`config.mk`:
```
export PLATFORM = asap7
export DESIGN_NAME = clk_rate_gen
export DESIGN_NICKNAME = d
export VERILOG_FILES = /design/src/rtl/clk_rate_pkg.sv /design/src/rtl/clk_rate_gen_tick_prescaler.sv /design/src/rtl/clk_rate_gen.sv
export SDC_FILE = /design/constraint.sdc
export NUM_CORES = 1
export LEC_CHECK = 0
export ABC_CLOCK_PERIOD_IN_PS = 395
export BUFFER_PORTS_ARGS = -buffer_cell BUFx2_ASAP7_75t_R
export CORE_MARGIN = 0.5
export CORE_UTILIZATION = 50
export CORNER = BC
export DETAILED_ROUTE_END_ITERATION = 16
export GPL_TIMING_DRIVEN = 0
export PLACE_DENSITY = 0.7
export SYNTH_ARGS = -nofsm -noshare
export SYNTH_HDL_FRONTEND = slang
export SYNTH_SLANG_ARGS = --single-unit
```
`constraint.sdc`:
```
# times in ps, capacitances in fF
create_clock -name i_clock -period 395 [get_ports i_clock]
set_clock_uncertainty 10 [all_clocks]
set_input_delay 79 -clock i_clock [delete_from_list [all_inputs] [get_ports i_clock]]
set_output_delay 79 -clock i_clock [all_outputs]
set_load 2 [all_outputs]
```
`src/rtl/clk_rate_pkg.sv`:
```
// Shared definitions for the game-speed rate generator and the level-indexed rate selector.
package clk_rate_pkg;
  localparam int                 LEVEL_W   = 2;
  localparam logic [LEVEL_W-1:0] LEVEL_MAX = 2'd3;
  localparam int                 PHASE_W   = 4;

  // Level encoding seen by the rate selector: slowest rate first.
  typedef enum logic [LEVEL_W-1:0] {
    LVL_CL1 = 2'd0,
    LVL_CL2 = 2'd1,
    LVL_CL3 = 2'd2,
    LVL_CL4 = 2'd3
  } rate_level_e;

  function automatic rate_level_e level_inc(input rate_level_e l);
    return (l == LEVEL_MAX) ? l : rate_level_e'(l + 2'd1);
  endfunction
endpackage

```
`src/rtl/clk_rate_gen_tick_prescaler.sv`:
```
// Divides the system clock by PRESCALE and flags the last enabled cycle of each period.
module tick_prescaler #(
  parameter int PRESCALE = 3_125_000
) (
  input  logic i_clock,
  input  logic i_reset,
  input  logic i_en,
  input  logic i_clear,
  output logic o_base_tick
);
  localparam int CNT_W = $clog2(PRESCALE);
  localparam logic [CNT_W-1:0] CNT_LAST = CNT_W'(PRESCALE - 1);

  logic [CNT_W-1:0] r_cnt;
  logic             w_wrap;

  assign w_wrap      = i_en && (r_cnt == CNT_LAST);
  assign o_base_tick = w_wrap;

  always_ff @(posedge i_clock or negedge i_reset) begin
    if (!i_reset)     r_cnt <= '0;
    else if (i_clear) r_cnt <= '0;
    else if (i_en)    r_cnt <= w_wrap ? '0 : r_cnt + CNT_W'(1);
  end
endmodule

```
`src/rtl/clk_rate_gen.sv`:
```
// Four binary-weighted game-speed square waves, their rising-edge tick pulses and the difficulty level.
module clk_rate_gen
  import clk_rate_pkg::*;
#(
  parameter int PRESCALE = 3_125_000
) (
  input  logic               i_clock,
  input  logic               i_reset,
  input  logic               i_en,
  input  logic               i_clear,
  input  logic               i_level_up,
  output logic [LEVEL_W-1:0] o_level,
  output logic               o_CL1,
  output logic               o_CL2,
  output logic               o_CL3,
  output logic               o_CL4,
  output logic [3:0]         o_tick
);
  logic               w_base_tick;
  logic [PHASE_W-1:0] r_phase;
  logic [PHASE_W-1:0] w_phase_nxt;
  logic [PHASE_W-1:0] w_rise;
  logic [3:0]         w_tick_nxt;
  logic [3:0]         r_tick;
  rate_level_e        r_level;

  tick_prescaler #(.PRESCALE(PRESCALE)) u_prescaler (
    .i_clock     (i_clock),
    .i_reset     (i_reset),
    .i_en        (i_en),
    .i_clear     (i_clear),
    .o_base_tick (w_base_tick)
  );

  assign w_phase_nxt = r_phase + PHASE_W'(1);
  assign w_rise      = ~r_phase & w_phase_nxt;

  // tick[0] follows CL1 (phase MSB), tick[3] follows CL4 (phase LSB).
  always_comb begin
    w_tick_nxt = '0;
    for (int k = 0; k < 4; k++) w_tick_nxt[k] = w_base_tick & w_rise[3-k];
  end

  always_ff @(posedge i_clock or negedge i_reset) begin
    if (!i_reset) begin
      r_phase <= '0;
      r_tick  <= '0;
      r_level <= LVL_CL1;
    end else if (i_clear) begin
      r_phase <= '0;
      r_tick  <= '0;
      r_level <= LVL_CL1;
    end else begin
      if (w_base_tick) r_phase <= w_phase_nxt;
      r_tick <= w_tick_nxt;
      if (i_level_up) r_level <= level_inc(r_level);
    end
  end

  assign o_level = r_level;
  assign o_CL4   = r_phase[0];
  assign o_CL3   = r_phase[1];
  assign o_CL2   = r_phase[2];
  assign o_CL1   = r_phase[3];
  assign o_tick  = r_tick;
endmodule

```
# Yosys cells after proc, flatten, opt, wreduce, memory -nomap -nowiden

Index checks and enable logic that the tools add are counted.

Logic and storage cells: 30
Output and inout bits: 10
Register bits: 32

Bitwise logic cells: 6
Add/sub/neg operators: 3
Equality and inequality tests: 3
Reduce and logical (&&, ||, !) cells: 5
Mux-type cells: 9

Operator list:

| cell                                                             | count |
|---|---|
| 22-bit two-way mux                                               | 3 |
| 22-bit by 1-bit adder with 22-bit output (second input constant) | 1 |
| 22-bit == test (second input constant)                           | 1 |
| 4-bit two-way mux                                                | 3 |
| 2-bit two-way mux                                                | 3 |
| 2-bit nonzero test                                               | 3 |
| 4-bit by 1-bit adder with 4-bit output (second input constant)   | 1 |
| 1-bit bitwise AND                                                | 4 |
| 4-bit bitwise AND                                                | 1 |
| 4-bit NOT                                                        | 1 |
| 2-bit by 1-bit adder with 2-bit output (second input constant)   | 1 |
| 2-bit == test (second input constant)                            | 1 |
| 2-bit != test (second input constant)                            | 1 |
| 2-bit AND reduction                                              | 1 |
| 1-bit logical AND                                                | 1 |

# Longest topological paths before layout

Gate-level depths: netlist (run 1).

Word-level depth: 5
Gate-level depth with buffers: 6

# By module

Synthesis (run 1) repeated with hierarchy kept, for this count alone.

Cell total of the unflattened synthesis: 177
Area, all modules: 26.142 um^2

Modules (own cells, without submodules):

| module         | area each (um^2) | instances | cells an instance |
|---|---|---|---|
| tick_prescaler | 19.479           | 1         | 133 |
| clk_rate_gen   | 6.663            | 1         | 44 |

# Worst setup path before layout (run 1)

No wires, ideal clock.

Path type: input-to-reg
Start: input i_en
End: register u_prescaler.r_cnt[11]
Stages on the path: 6
Arrival time: 206.6 ps
Library setup time: 14.6 ps
Path buffers: 1
Setup slack: 163.8 ps
Cells stage by stage: NOR2x1 > OR5x1 > BUFx3 > OR4x1 > XOR2x2 > AND2x2

Word-level cells in the longest chain between the ends: 4
Elaborated cells on any way between the ends: 5
Classes of those cells: mux (3); reduce/logical (2)

Ends and longest elaborated chain:

| what                            | RTL line                          | source |
|---|---|---|
| start: declaration              | clk_rate_gen.sv:9                 | `input logic i_en,` |
| 1-bit logical AND               | clk_rate_gen_tick_prescaler.sv:17 | `assign w_wrap = i_en && (r_cnt == CNT_LAST);` |
| 22-bit two-way mux (2 in a row) | clk_rate_gen_tick_prescaler.sv:23 | `else if (i_en) r_cnt <= w_wrap ? '0 : r_cnt + CNT_W'(1);` |
| 22-bit two-way mux              | clk_rate_gen_tick_prescaler.sv:22 | `else if (i_clear) r_cnt <= '0;` |
| end signal: assignment          | clk_rate_gen_tick_prescaler.sv:23 |  |
| end: declaration                | clk_rate_gen_tick_prescaler.sv:14 | `logic [CNT_W-1:0] r_cnt;` |

Several ways; a longest one is shown, not always the timed one. The select of a mux whose other input is x is not followed.
A chain may end at the register's enable or synchronous reset.

# Worst setup path after layout (run 1)

Start: register u_prescaler.r_cnt[4]
End: register u_prescaler.r_cnt[11]

Word-level cells in the longest chain between the ends: 5
Elaborated cells on any way between the ends: 6
Classes of those cells: add/sub (1); eq/ne (1); mux (3); reduce/logical (1)

Ends and longest elaborated chain:

| what                                                                             | RTL line |
|---|---|
| branches (longest 2 deep; another with 22-bit by 1-bit adder with 22-bit output) | n/a |
| 22-bit two-way mux * (2 in a row)                                                | clk_rate_gen_tick_prescaler.sv:23 |
| 22-bit two-way mux *                                                             | clk_rate_gen_tick_prescaler.sv:22 |

Mark *: on every way between the ends. The select of a mux whose other input is x is not followed.

==> flow_metrics.tcl, run 1 <==
set metrics [dict create \
    max-clock-path-buffers 2 \
    placementRows 25 \
    clockRootBuffer "BUFx2" \
    critPathBufInv 1 \
    crit_fanout 10 \
    postCtsSetupBuffers 0 \
    vias 1642 \
    finalSetupViolCount 0 \
    setup_slack_ps 154 \
    drtPass1Iterations 3 \
    crit_slowest_cell "DFFASRHQNx1" \
    tritoncts "built" \
    status "finished clean" \
    rsz0062_at_grt "false" \
    core-area_um2 46.7 \
    slew_headroom_pct 67.0 \
    dieArea_um2 63.8 \
    n_fill_cell 249 \
    path_clk_slew_ps 20 \
    dp_slack_ps 139 \
    fin_util_pct 62.0 \
    gp_congestion 0.495 \
    grt_pass1_vias 1585 \
    dieHeight_um 7.99 \
    setup_tns_ps 0 \
    cp.arrival_ps 255 \
    ys_seq_area_share_pct 49.7 \
    final_cell_mix "DFFASRHQNx1 (32), TIEHIx1 (32), BUFx2 (25), INVx1 (20), AND3x1 (16)" \
    post-route-period-util_pct 61.0 \
    clkLatencyLatePin_ps 37 \
    gr-total-overflow 0 \
    nets 221 \
    synth_cell_types 22 \
    cts_buffers 5 \
    synth-seq-cells 32 \
    synth_top_area_share_pct 49.7 \
    p_per_area_nw_per_um2 5460 \
    ys.flop_type "DFFASRHQNx1" \
    syn_avg_cell_area_um2 0.149 \
    ios 15 \
    cts.sinks 32 \
    synthToLayoutAreaGrowth_pct 18.5 \
    wl_um 409 \
    hold_viol_final 0 \
    post_drt_via_cell_ratio 6.15 \
    fin_cells 267 \
    synthTopCellsByArea "DFFASRHQNx1 (50%), AND3x1 (5.7%), AND2x2 (5.0%)" \
    slowest_delay_ps 58 \
    drc 0 \
    ant_nets 0 \
    ctsResizeCount 0 \
    dp_hpwl_um 290 \
    critPathCaptureType "flop" \
    drtIter0Drc 28 \
    grt_pass1_wl_um 700 \
    n_antenna_cell 0 \
    syn_area_um2 24.4 \
    dp.cells 259 \
    slew_viol_final 0 \
    required_ps 409 \
    crit_chain "OR3x1 -> OR5x1 -> BUFx3 -> OR4x1 -> XOR2x2 -> AND2x2" \
    die_x_um 7.99 \
    fin_area_um2 28.9 \
    max_cap_violations 0 \
    wl_per_cell_um 1.53 \
    grt_use_total_pct 8.50 \
    syn_inst 164 \
    h-tree-depth 2 \
    port_buffers 14 \
    yosys_warnings 1 \
    startpoint_type "flop" \
    place_area_um2 28.2 \
    cp_top_family "simple AND/OR/NAND/NOR gates" \
    drive_gt1_share_pct 26.7 \
    critical_path_class "flop to flop" \
    min_path_type "flop to flop" \
    finalCriticalPeriod_ps 241 \
    power.leakage_nw 12.8 \
    initial_utilization_pct 52.3 \
    grt_max_degree 33 \
    worst_pin_slew_ps 106 \
    peakVddDrop_v 0.00113 \
    fmax_mhz 4150 \
    ys_async_sr_fraction_pct 100 \
    ctsHoldBuffers 0 \
    yosysTopAreaCell "DFFASRHQNx1" \
]
==> cells in the mapped netlist (all sizes together), types with 2 or more instances <==
cell	instances
XOR2	7
AND2	14
XNOR2	5
NAND2	10
OA211	3
OR4	9
AND4	5
OAI21	7
AND3	16
NOR3	2
OR3	14
OR2	3
BUF	5
NOR2	4
INV	20
OR5	5
DFFASRHQN	32
==> kinds of logic (layout without fill, tap and decap cells) <==
family	count (synthesis)	count (layout)	synth area share, %
DFF	32	32	49.7
xor gates and xnor gates	12	12	7.95
and+or+nand+nor	83	83	31.9
AOI/OAI and AO/OA	11	11	5.14
buffers and inverters	25	47	5.14
other	1	32	0.179
==> layout make-up <==
class / instances / area (um2) / area share [%]
plain buffers: 5 / 0.379 / 1.31
clock buffers: 8 / 0.685 / 2.37
inverters: 20 / 0.875 / 3.02
multi-input cells: 106 / 11.0 / 38.0
flip-flops and latches: 32 / 12.1 / 41.9
well taps: 50 / 1.46 / 5.04
tie cells: 32 / 1.40 / 4.84
repair buffers: 14 / 1.02 / 3.53
==> metrics by stage <==
step	hold slack [ps]	total power (W)
CTS	29.9	0.000159
finish	29.7	0.000158
global placement	31.5	0.0000863
floorplan	29.3	0.0000812
global route	32.7	0.000163
detailed placement	31.5	0.0000865
==> flip-flops by register name, indices dropped and copies added, names as in the netlist <==
register / count
o_tick: 4
u_prescaler.r_cnt: 22
r_phase: 4
o_level: 2
==> where the power goes <==
group / total, W / switching, W / internal, W
clock network: 0.0000735 / 0.0000388 / 0.0000347
registers: 0.0000703 / 0.00000157 / 0.0000688
logic: 0.0000140 / 0.0000102 / 0.00000382
total: 0.000158 / 0.0000506 / 0.000107
==> layer usage <==
| layer | track usage (%) | share of wire (%) | vias up | routed length, um |
|---|---|---|---|---|
| M7 | 0 | 0 | - | 0 |
| M6 | 0 | 0 | 0 | 0 |
| M5 | 2.67 | 2.2 | 0 | 9 |
| M4 | 2.67 | 6.1 | 16 | 25 |
| M3 | 17.5 | 52 | 77 | 214 |
| M2 | 18.5 | 39 | 921 | 159 |
| M1 | - | - | 628 | - |
==> worst register-to-register path, delay by kind of cell, from the launching register on <==
family	cells	stage delay, ps
AND/OR/NAND/NOR	4	114
XOR/XNOR	1	26
flip-flops	1	58
buffers and inverters	1	21
==> worst paths after layout <==
path                                          to                  from  cells past startpoint  slack, ps
max                        u_prescaler.r_cnt[11]  u_prescaler.r_cnt[4]                      6        154
min                                    o_tick[0]            r_phase[3]                      1         30
max reg2reg                u_prescaler.r_cnt[11]  u_prescaler.r_cnt[4]                      6        154
min reg2reg                            o_tick[0]            r_phase[3]                      1         30
max in group asynchronous  u_prescaler.r_cnt[18]               i_reset                      1        306
min in group asynchronous             o_level[1]               i_reset                      1         45
Power figures use the tool's default switching activity.
==> inputs of run 2 (changes only) <==
Settings changed: ABC_CLOCK_PERIOD_IN_PS 395 to 220, PLACE_DENSITY 0.7 to 0.73.
Clock period 395 ps to 220 ps, I/O delays scaled along.
==> flow_metrics.tcl, run 2 (synthesis results as in run 1) <==
set metrics [dict create \
    drive_gt1_share_pct 34.4 \
    ios 15 \
    post-route-period-util_pct 99.8 \
    die_x_um 7.99 \
    fin_util_pct 66.7 \
    drc 0 \
    startpoint_type "flop" \
    peakVddDrop_v 0.00218 \
    max-clock-path-buffers 2 \
    grt_max_degree 33 \
    fin_cells 291 \
    dieArea_um2 63.8 \
    crit_fanout 9 \
    fmax_mhz 4550 \
    clockRootBuffer "BUFx2" \
    status "finished clean" \
    dp_hpwl_um 288 \
    power_w 0.000287 \
    wl_per_cell_um 1.51 \
    cts.sinks 32 \
    p_per_area_nw_per_um2 9240 \
    grt_use_total_pct 8.69 \
    hold_viol_final 0 \
    rsz0062_at_grt "true" \
    post_drt_via_cell_ratio 6.16 \
    setup_tns_ps 0 \
    setup_slack_ps 0.448 \
    dp_slack_ps -14.1 \
    grt_use_m3_pct 19.0 \
    nets 245 \
    drtIter0Drc 3 \
    ant_nets 0 \
    required_ps 235 \
    grtUsagem2_pct 18.0 \
    finalCriticalPeriod_ps 220 \
    use_m4_pct 1.97 \
    core-area_um2 46.7 \
    vias 1792 \
    cts_buffers 5 \
    worst_pin_slew_ps 108 \
    path_clk_slew_ps 21 \
    min_path_type "primary input to async pin" \
    synthToLayoutAreaGrowth_pct 27.5 \
    placementRows 25 \
    max_cap_violations 0 \
    clkLatencyLatePin_ps 37 \
    critPathCaptureType "flop" \
    critical_path_class "flop to flop" \
    slew_viol_final 0 \
    final_cell_mix "DFFASRHQNx1 (32), TIEHIx1 (32), BUFx3 (25), BUFx2 (24), INVx1 (20)" \
    dp.cells 259 \
    h-tree-depth 2 \
    drtPass1Iterations 2 \
    grt_pass1_vias 1605 \
    grt_pass1_wl_um 713 \
    dieHeight_um 7.99 \
    largest_reg_flops 22 \
    n_antenna_cell 0 \
    gr-max-usage-layer "M3" \
    regMostFlops "u_prescaler.r_cnt" \
    gr-total-overflow 0 \
    initial_utilization_pct 52.3 \
    tritoncts "built" \
    gp_congestion 0.527 \
    cp.arrival_ps 234 \
    finalSetupViolCount 0 \
    wl_um 440 \
    port_buffers 14 \
    slew_headroom_pct 66.2 \
    power.leakage_nw 16.6 \
]
-- run 2: changes by cell type in the layout (fill, tap and decap cells not counted) --
cell	previous run	this run
BUFx3	1	25
BUFx2	25	24
BUFx6f	0	1
OR4x1	9	8
OR4x2	0	1
-- run 2: cell type report --
type / count / area, um2
Clock buffer: 8 / 0.685
Inverter: 20 / 0.875
Sequential cell: 32 / 12.1
Buffer: 5 / 0.452
Tap cell: 50 / 1.46
Tie cell: 32 / 1.40
Fill cell: 231 / 15.5
Timing Repair Buffer: 38 / 3.12
Multi-Input combinational cell: 106 / 11.0
-- run 2: critical path, cell delays in order (launching register included) --
cell and delay (ps):
DFFASRHQNx1 47, OR3x1 28, OR5x1 36, BUFx6f 17
OR4x1 27, XOR2x2 25, AND2x2 14
-- run 2: worst paths after layout --
path,startpoint,slack [ps],depth (start not counted),end
min in group i_clock,i_en,16,3,u_prescaler.r_cnt[0]
setup / recovery,u_prescaler.r_cnt[3],0.4,6,u_prescaler.r_cnt[11]
hold / removal,i_reset,11,1,o_tick[0]
hold reg to reg,r_phase[3],32,1,o_tick[0]
max in group asynchronous,i_reset,165,1,u_prescaler.r_cnt[15]
setup reg to reg,u_prescaler.r_cnt[3],0.4,6,u_prescaler.r_cnt[11]
-- run 2: per-stage QoR --
stage / hold slack (ps) / cell area [um2]
after detailed placement: 31.6 / 28.2
after global placement: 30.8 / 28.2
final: 11.3 / 31.1
after global routing: 12.6 / 31.1
after floorplan: 17.1 / 25.8
after CTS: 13.1 / 30.1
-- run 2: what timing repair did --
action                     in CTS  in global routing
cloned                          0                  0
hold endpoints to repair        0                  0
resized for setup               2                  1
setup buffers                  13                 11
pin swaps                       4                  8
hold buffers                    0                  0
setup endpoints to repair      13                 13
-- run 2: power by group --
part | internal, W | switching [W]
registers | 0.000123 | 0.00000226
clock network | 0.0000624 | 0.0000717
logic | 0.00000831 | 0.0000194
total | 0.000194 | 0.0000933
-- run 2: per-layer routing --
| metal | vias to the layer above | wire length (um) |
|---|---|---|
| M1 | 675 | - |
| M2 | 1008 | 150 |
| M3 | 97 | 245 |
| M4 | 12 | 34 |
| M5 | 0 | 10 |
| M6 | 0 | 0 |
| M7 | - | 0 |
==> inputs of run 3 (changes only) <==
Settings changed: CORE_ASPECT_RATIO from default to 0.8.
==> flow_metrics.tcl, run 3 (synthesis results as in run 1) <==
set metrics [dict create \
    gr-total-overflow 0 \
    port_buffers 14 \
    wl_um 435 \
    slew_viol_final 0 \
    clockRootBuffer "BUFx2" \
    n_antenna_cell 0 \
    finalSetupViolCount 2 \
    r2r_cells 6 \
    startpoint_type "flop" \
    regMostFlops "u_prescaler.r_cnt" \
    h-tree-depth 2 \
    n_fill_cell 236 \
    crit_slowest_cell "DFFASRHQNx1" \
    drive_gt1_share_pct 33.8 \
    largest_reg_flops 22 \
    setup_slack_ps -0.742 \
    drc 0 \
    required_ps 234 \
    post-route-period-util_pct 100 \
    r2r-start "u_prescaler.r_cnt[3]" \
    cp_top_family "simple AND/OR/NAND/NOR gates" \
    status "complete, but fails checks" \
    dieArea_um2 63.9 \
    core-area_um2 45.9 \
    crit_fanout 10 \
    max_cap_violations 0 \
    grt_use_total_pct 8.86 \
    cp-endpoint "u_prescaler.r_cnt[11]" \
    peakVddDrop_v 0.00373 \
    grt_pass1_vias 1627 \
    fin_area_um2 30.6 \
    ios 15 \
    drtIter0Drc 33 \
    nets 241 \
    finalCriticalPeriod_ps 221 \
    ff2ff_setup_slack_ps -0.7 \
    dp_hpwl_um 295 \
    place_area_um2 28.1 \
    multi_input_area_um2 11.0 \
    slew_headroom_pct 64.6 \
    violations "negative setup slack" \
    regArea_um2 12.1 \
    die_x_um 8.81 \
    tritoncts "built" \
    cts.sinks 32 \
    critical_path_class "flop to flop" \
    post_drt_via_cell_ratio 6.24 \
    p_per_area_nw_per_um2 9310 \
    vias 1754 \
    slowest_delay_ps 47 \
    cp_num_cells 6 \
    hold_viol_final 0 \
    power_w 0.000285 \
    grt_max_degree 33 \
    synthToLayoutAreaGrowth_pct 25.4 \
    grt_pass1_wl_um 704 \
    gp_congestion 0.498 \
    drtPass1Iterations 4 \
    path_clk_slew_ps 21 \
    critPathCaptureType "flop" \
    cp.arrival_ps 235 \
    placementRows 22 \
    min_path_type "primary input to async pin" \
    fmax_mhz 4530 \
    fin_util_pct 66.7 \
    crit-reg2reg-capture "u_prescaler.r_cnt[11]" \
    critPathBufInv 1 \
    ant_nets 0 \
    dieHeight_um 7.25 \
    cts_buffers 5 \
    clkLatencyLatePin_ps 37 \
    power.leakage_nw 16.2 \
    crit_chain "OR3x1 -> OR5x1 -> BUFx6f -> OR4x1 -> XOR2x2 -> AND2x2" \
    rsz0062_at_grt "true" \
    final_cell_mix "DFFASRHQNx1 (32), TIEHIx1 (32), BUFx2 (24), BUFx3 (21), INVx1 (20)" \
    worst_pin_slew_ps 113 \
    wl_per_cell_um 1.55 \
    startpoint "u_prescaler.r_cnt[3]" \
    setup_tns_ps -1.18 \
    max-clock-path-buffers 2 \
    initial_utilization_pct 53.2 \
]
-- run 3: changes by cell type in the layout (fill, tap and decap cells not counted) --
cell    change
AND4x1      -1
AND4x2      +1
BUFx3       -4
-- run 3: per-stage QoR --
step	setup WS (ps)	cells	hold WS (ps)
2_1_floorplan	-3.47	195	17.1
3_3_place_gp	-12.7	253	30.9
3_5_place_dp	-14.5	253	31.1
4_1_cts	-8.18	269	13.3
5_1_grt	-3.67	281	9.24
6_report	-0.742	281	8.18
-- run 3: worst min path at each step --
stage | to | startpoint
after floorplan | o_level[0] | i_reset
after global placement | o_tick[0] | r_phase[3]
after detailed placement | o_tick[0] | r_phase[3]
after CTS | u_prescaler.r_cnt[17] | i_reset
after global routing | u_prescaler.r_cnt[17] | i_reset
final | u_prescaler.r_cnt[16] | i_reset
-- run 3: per-layer routing --
metal  global-route usage, %  routed length (um)  vias up
M7                         0                   0        -
M2                      20.2                 161      963
M3                      17.7                 219      107
M4                      2.78                  40       16
M6                         0                   0        0
M5                      2.69                  13        0
M1                         -                   -      668
-- run 3: worst reg2reg max path, delay by kind of cell, from the launching register on --
kind                   cells  stage delay (ps)
buffers and inverters      1               18
XOR/XNOR                   1               25
flip-flops                 1               47
AND/OR/NAND/NOR            4              108
-- run 3: where the power goes --
part           total [W]  internal [W]  switching (W)
clock network   0.000133     0.0000624      0.0000705
logic          0.0000255    0.00000701      0.0000185
registers       0.000126      0.000123     0.00000288
-- run 3: timing repair --
item,in CTS,in global routing
hold endpoints to repair,0,0
hold buffers,0,0
endpoints found under the setup margin,12,10
resized for setup,3,1
gates cloned,0,0
pin swaps,6,7
setup buffers,8,12
-- run 3: final cells by class --
type	count	share of cell area [%]
Inverter	20	2.86
Buffer	5	1.48
Clock buffer	8	2.24
Timing Repair Buffer	34	9.05
Tie cell	32	4.57
Sequential cell	32	39.6
Multi-Input combinational cell	106	36.0
Tap cell	44	4.19
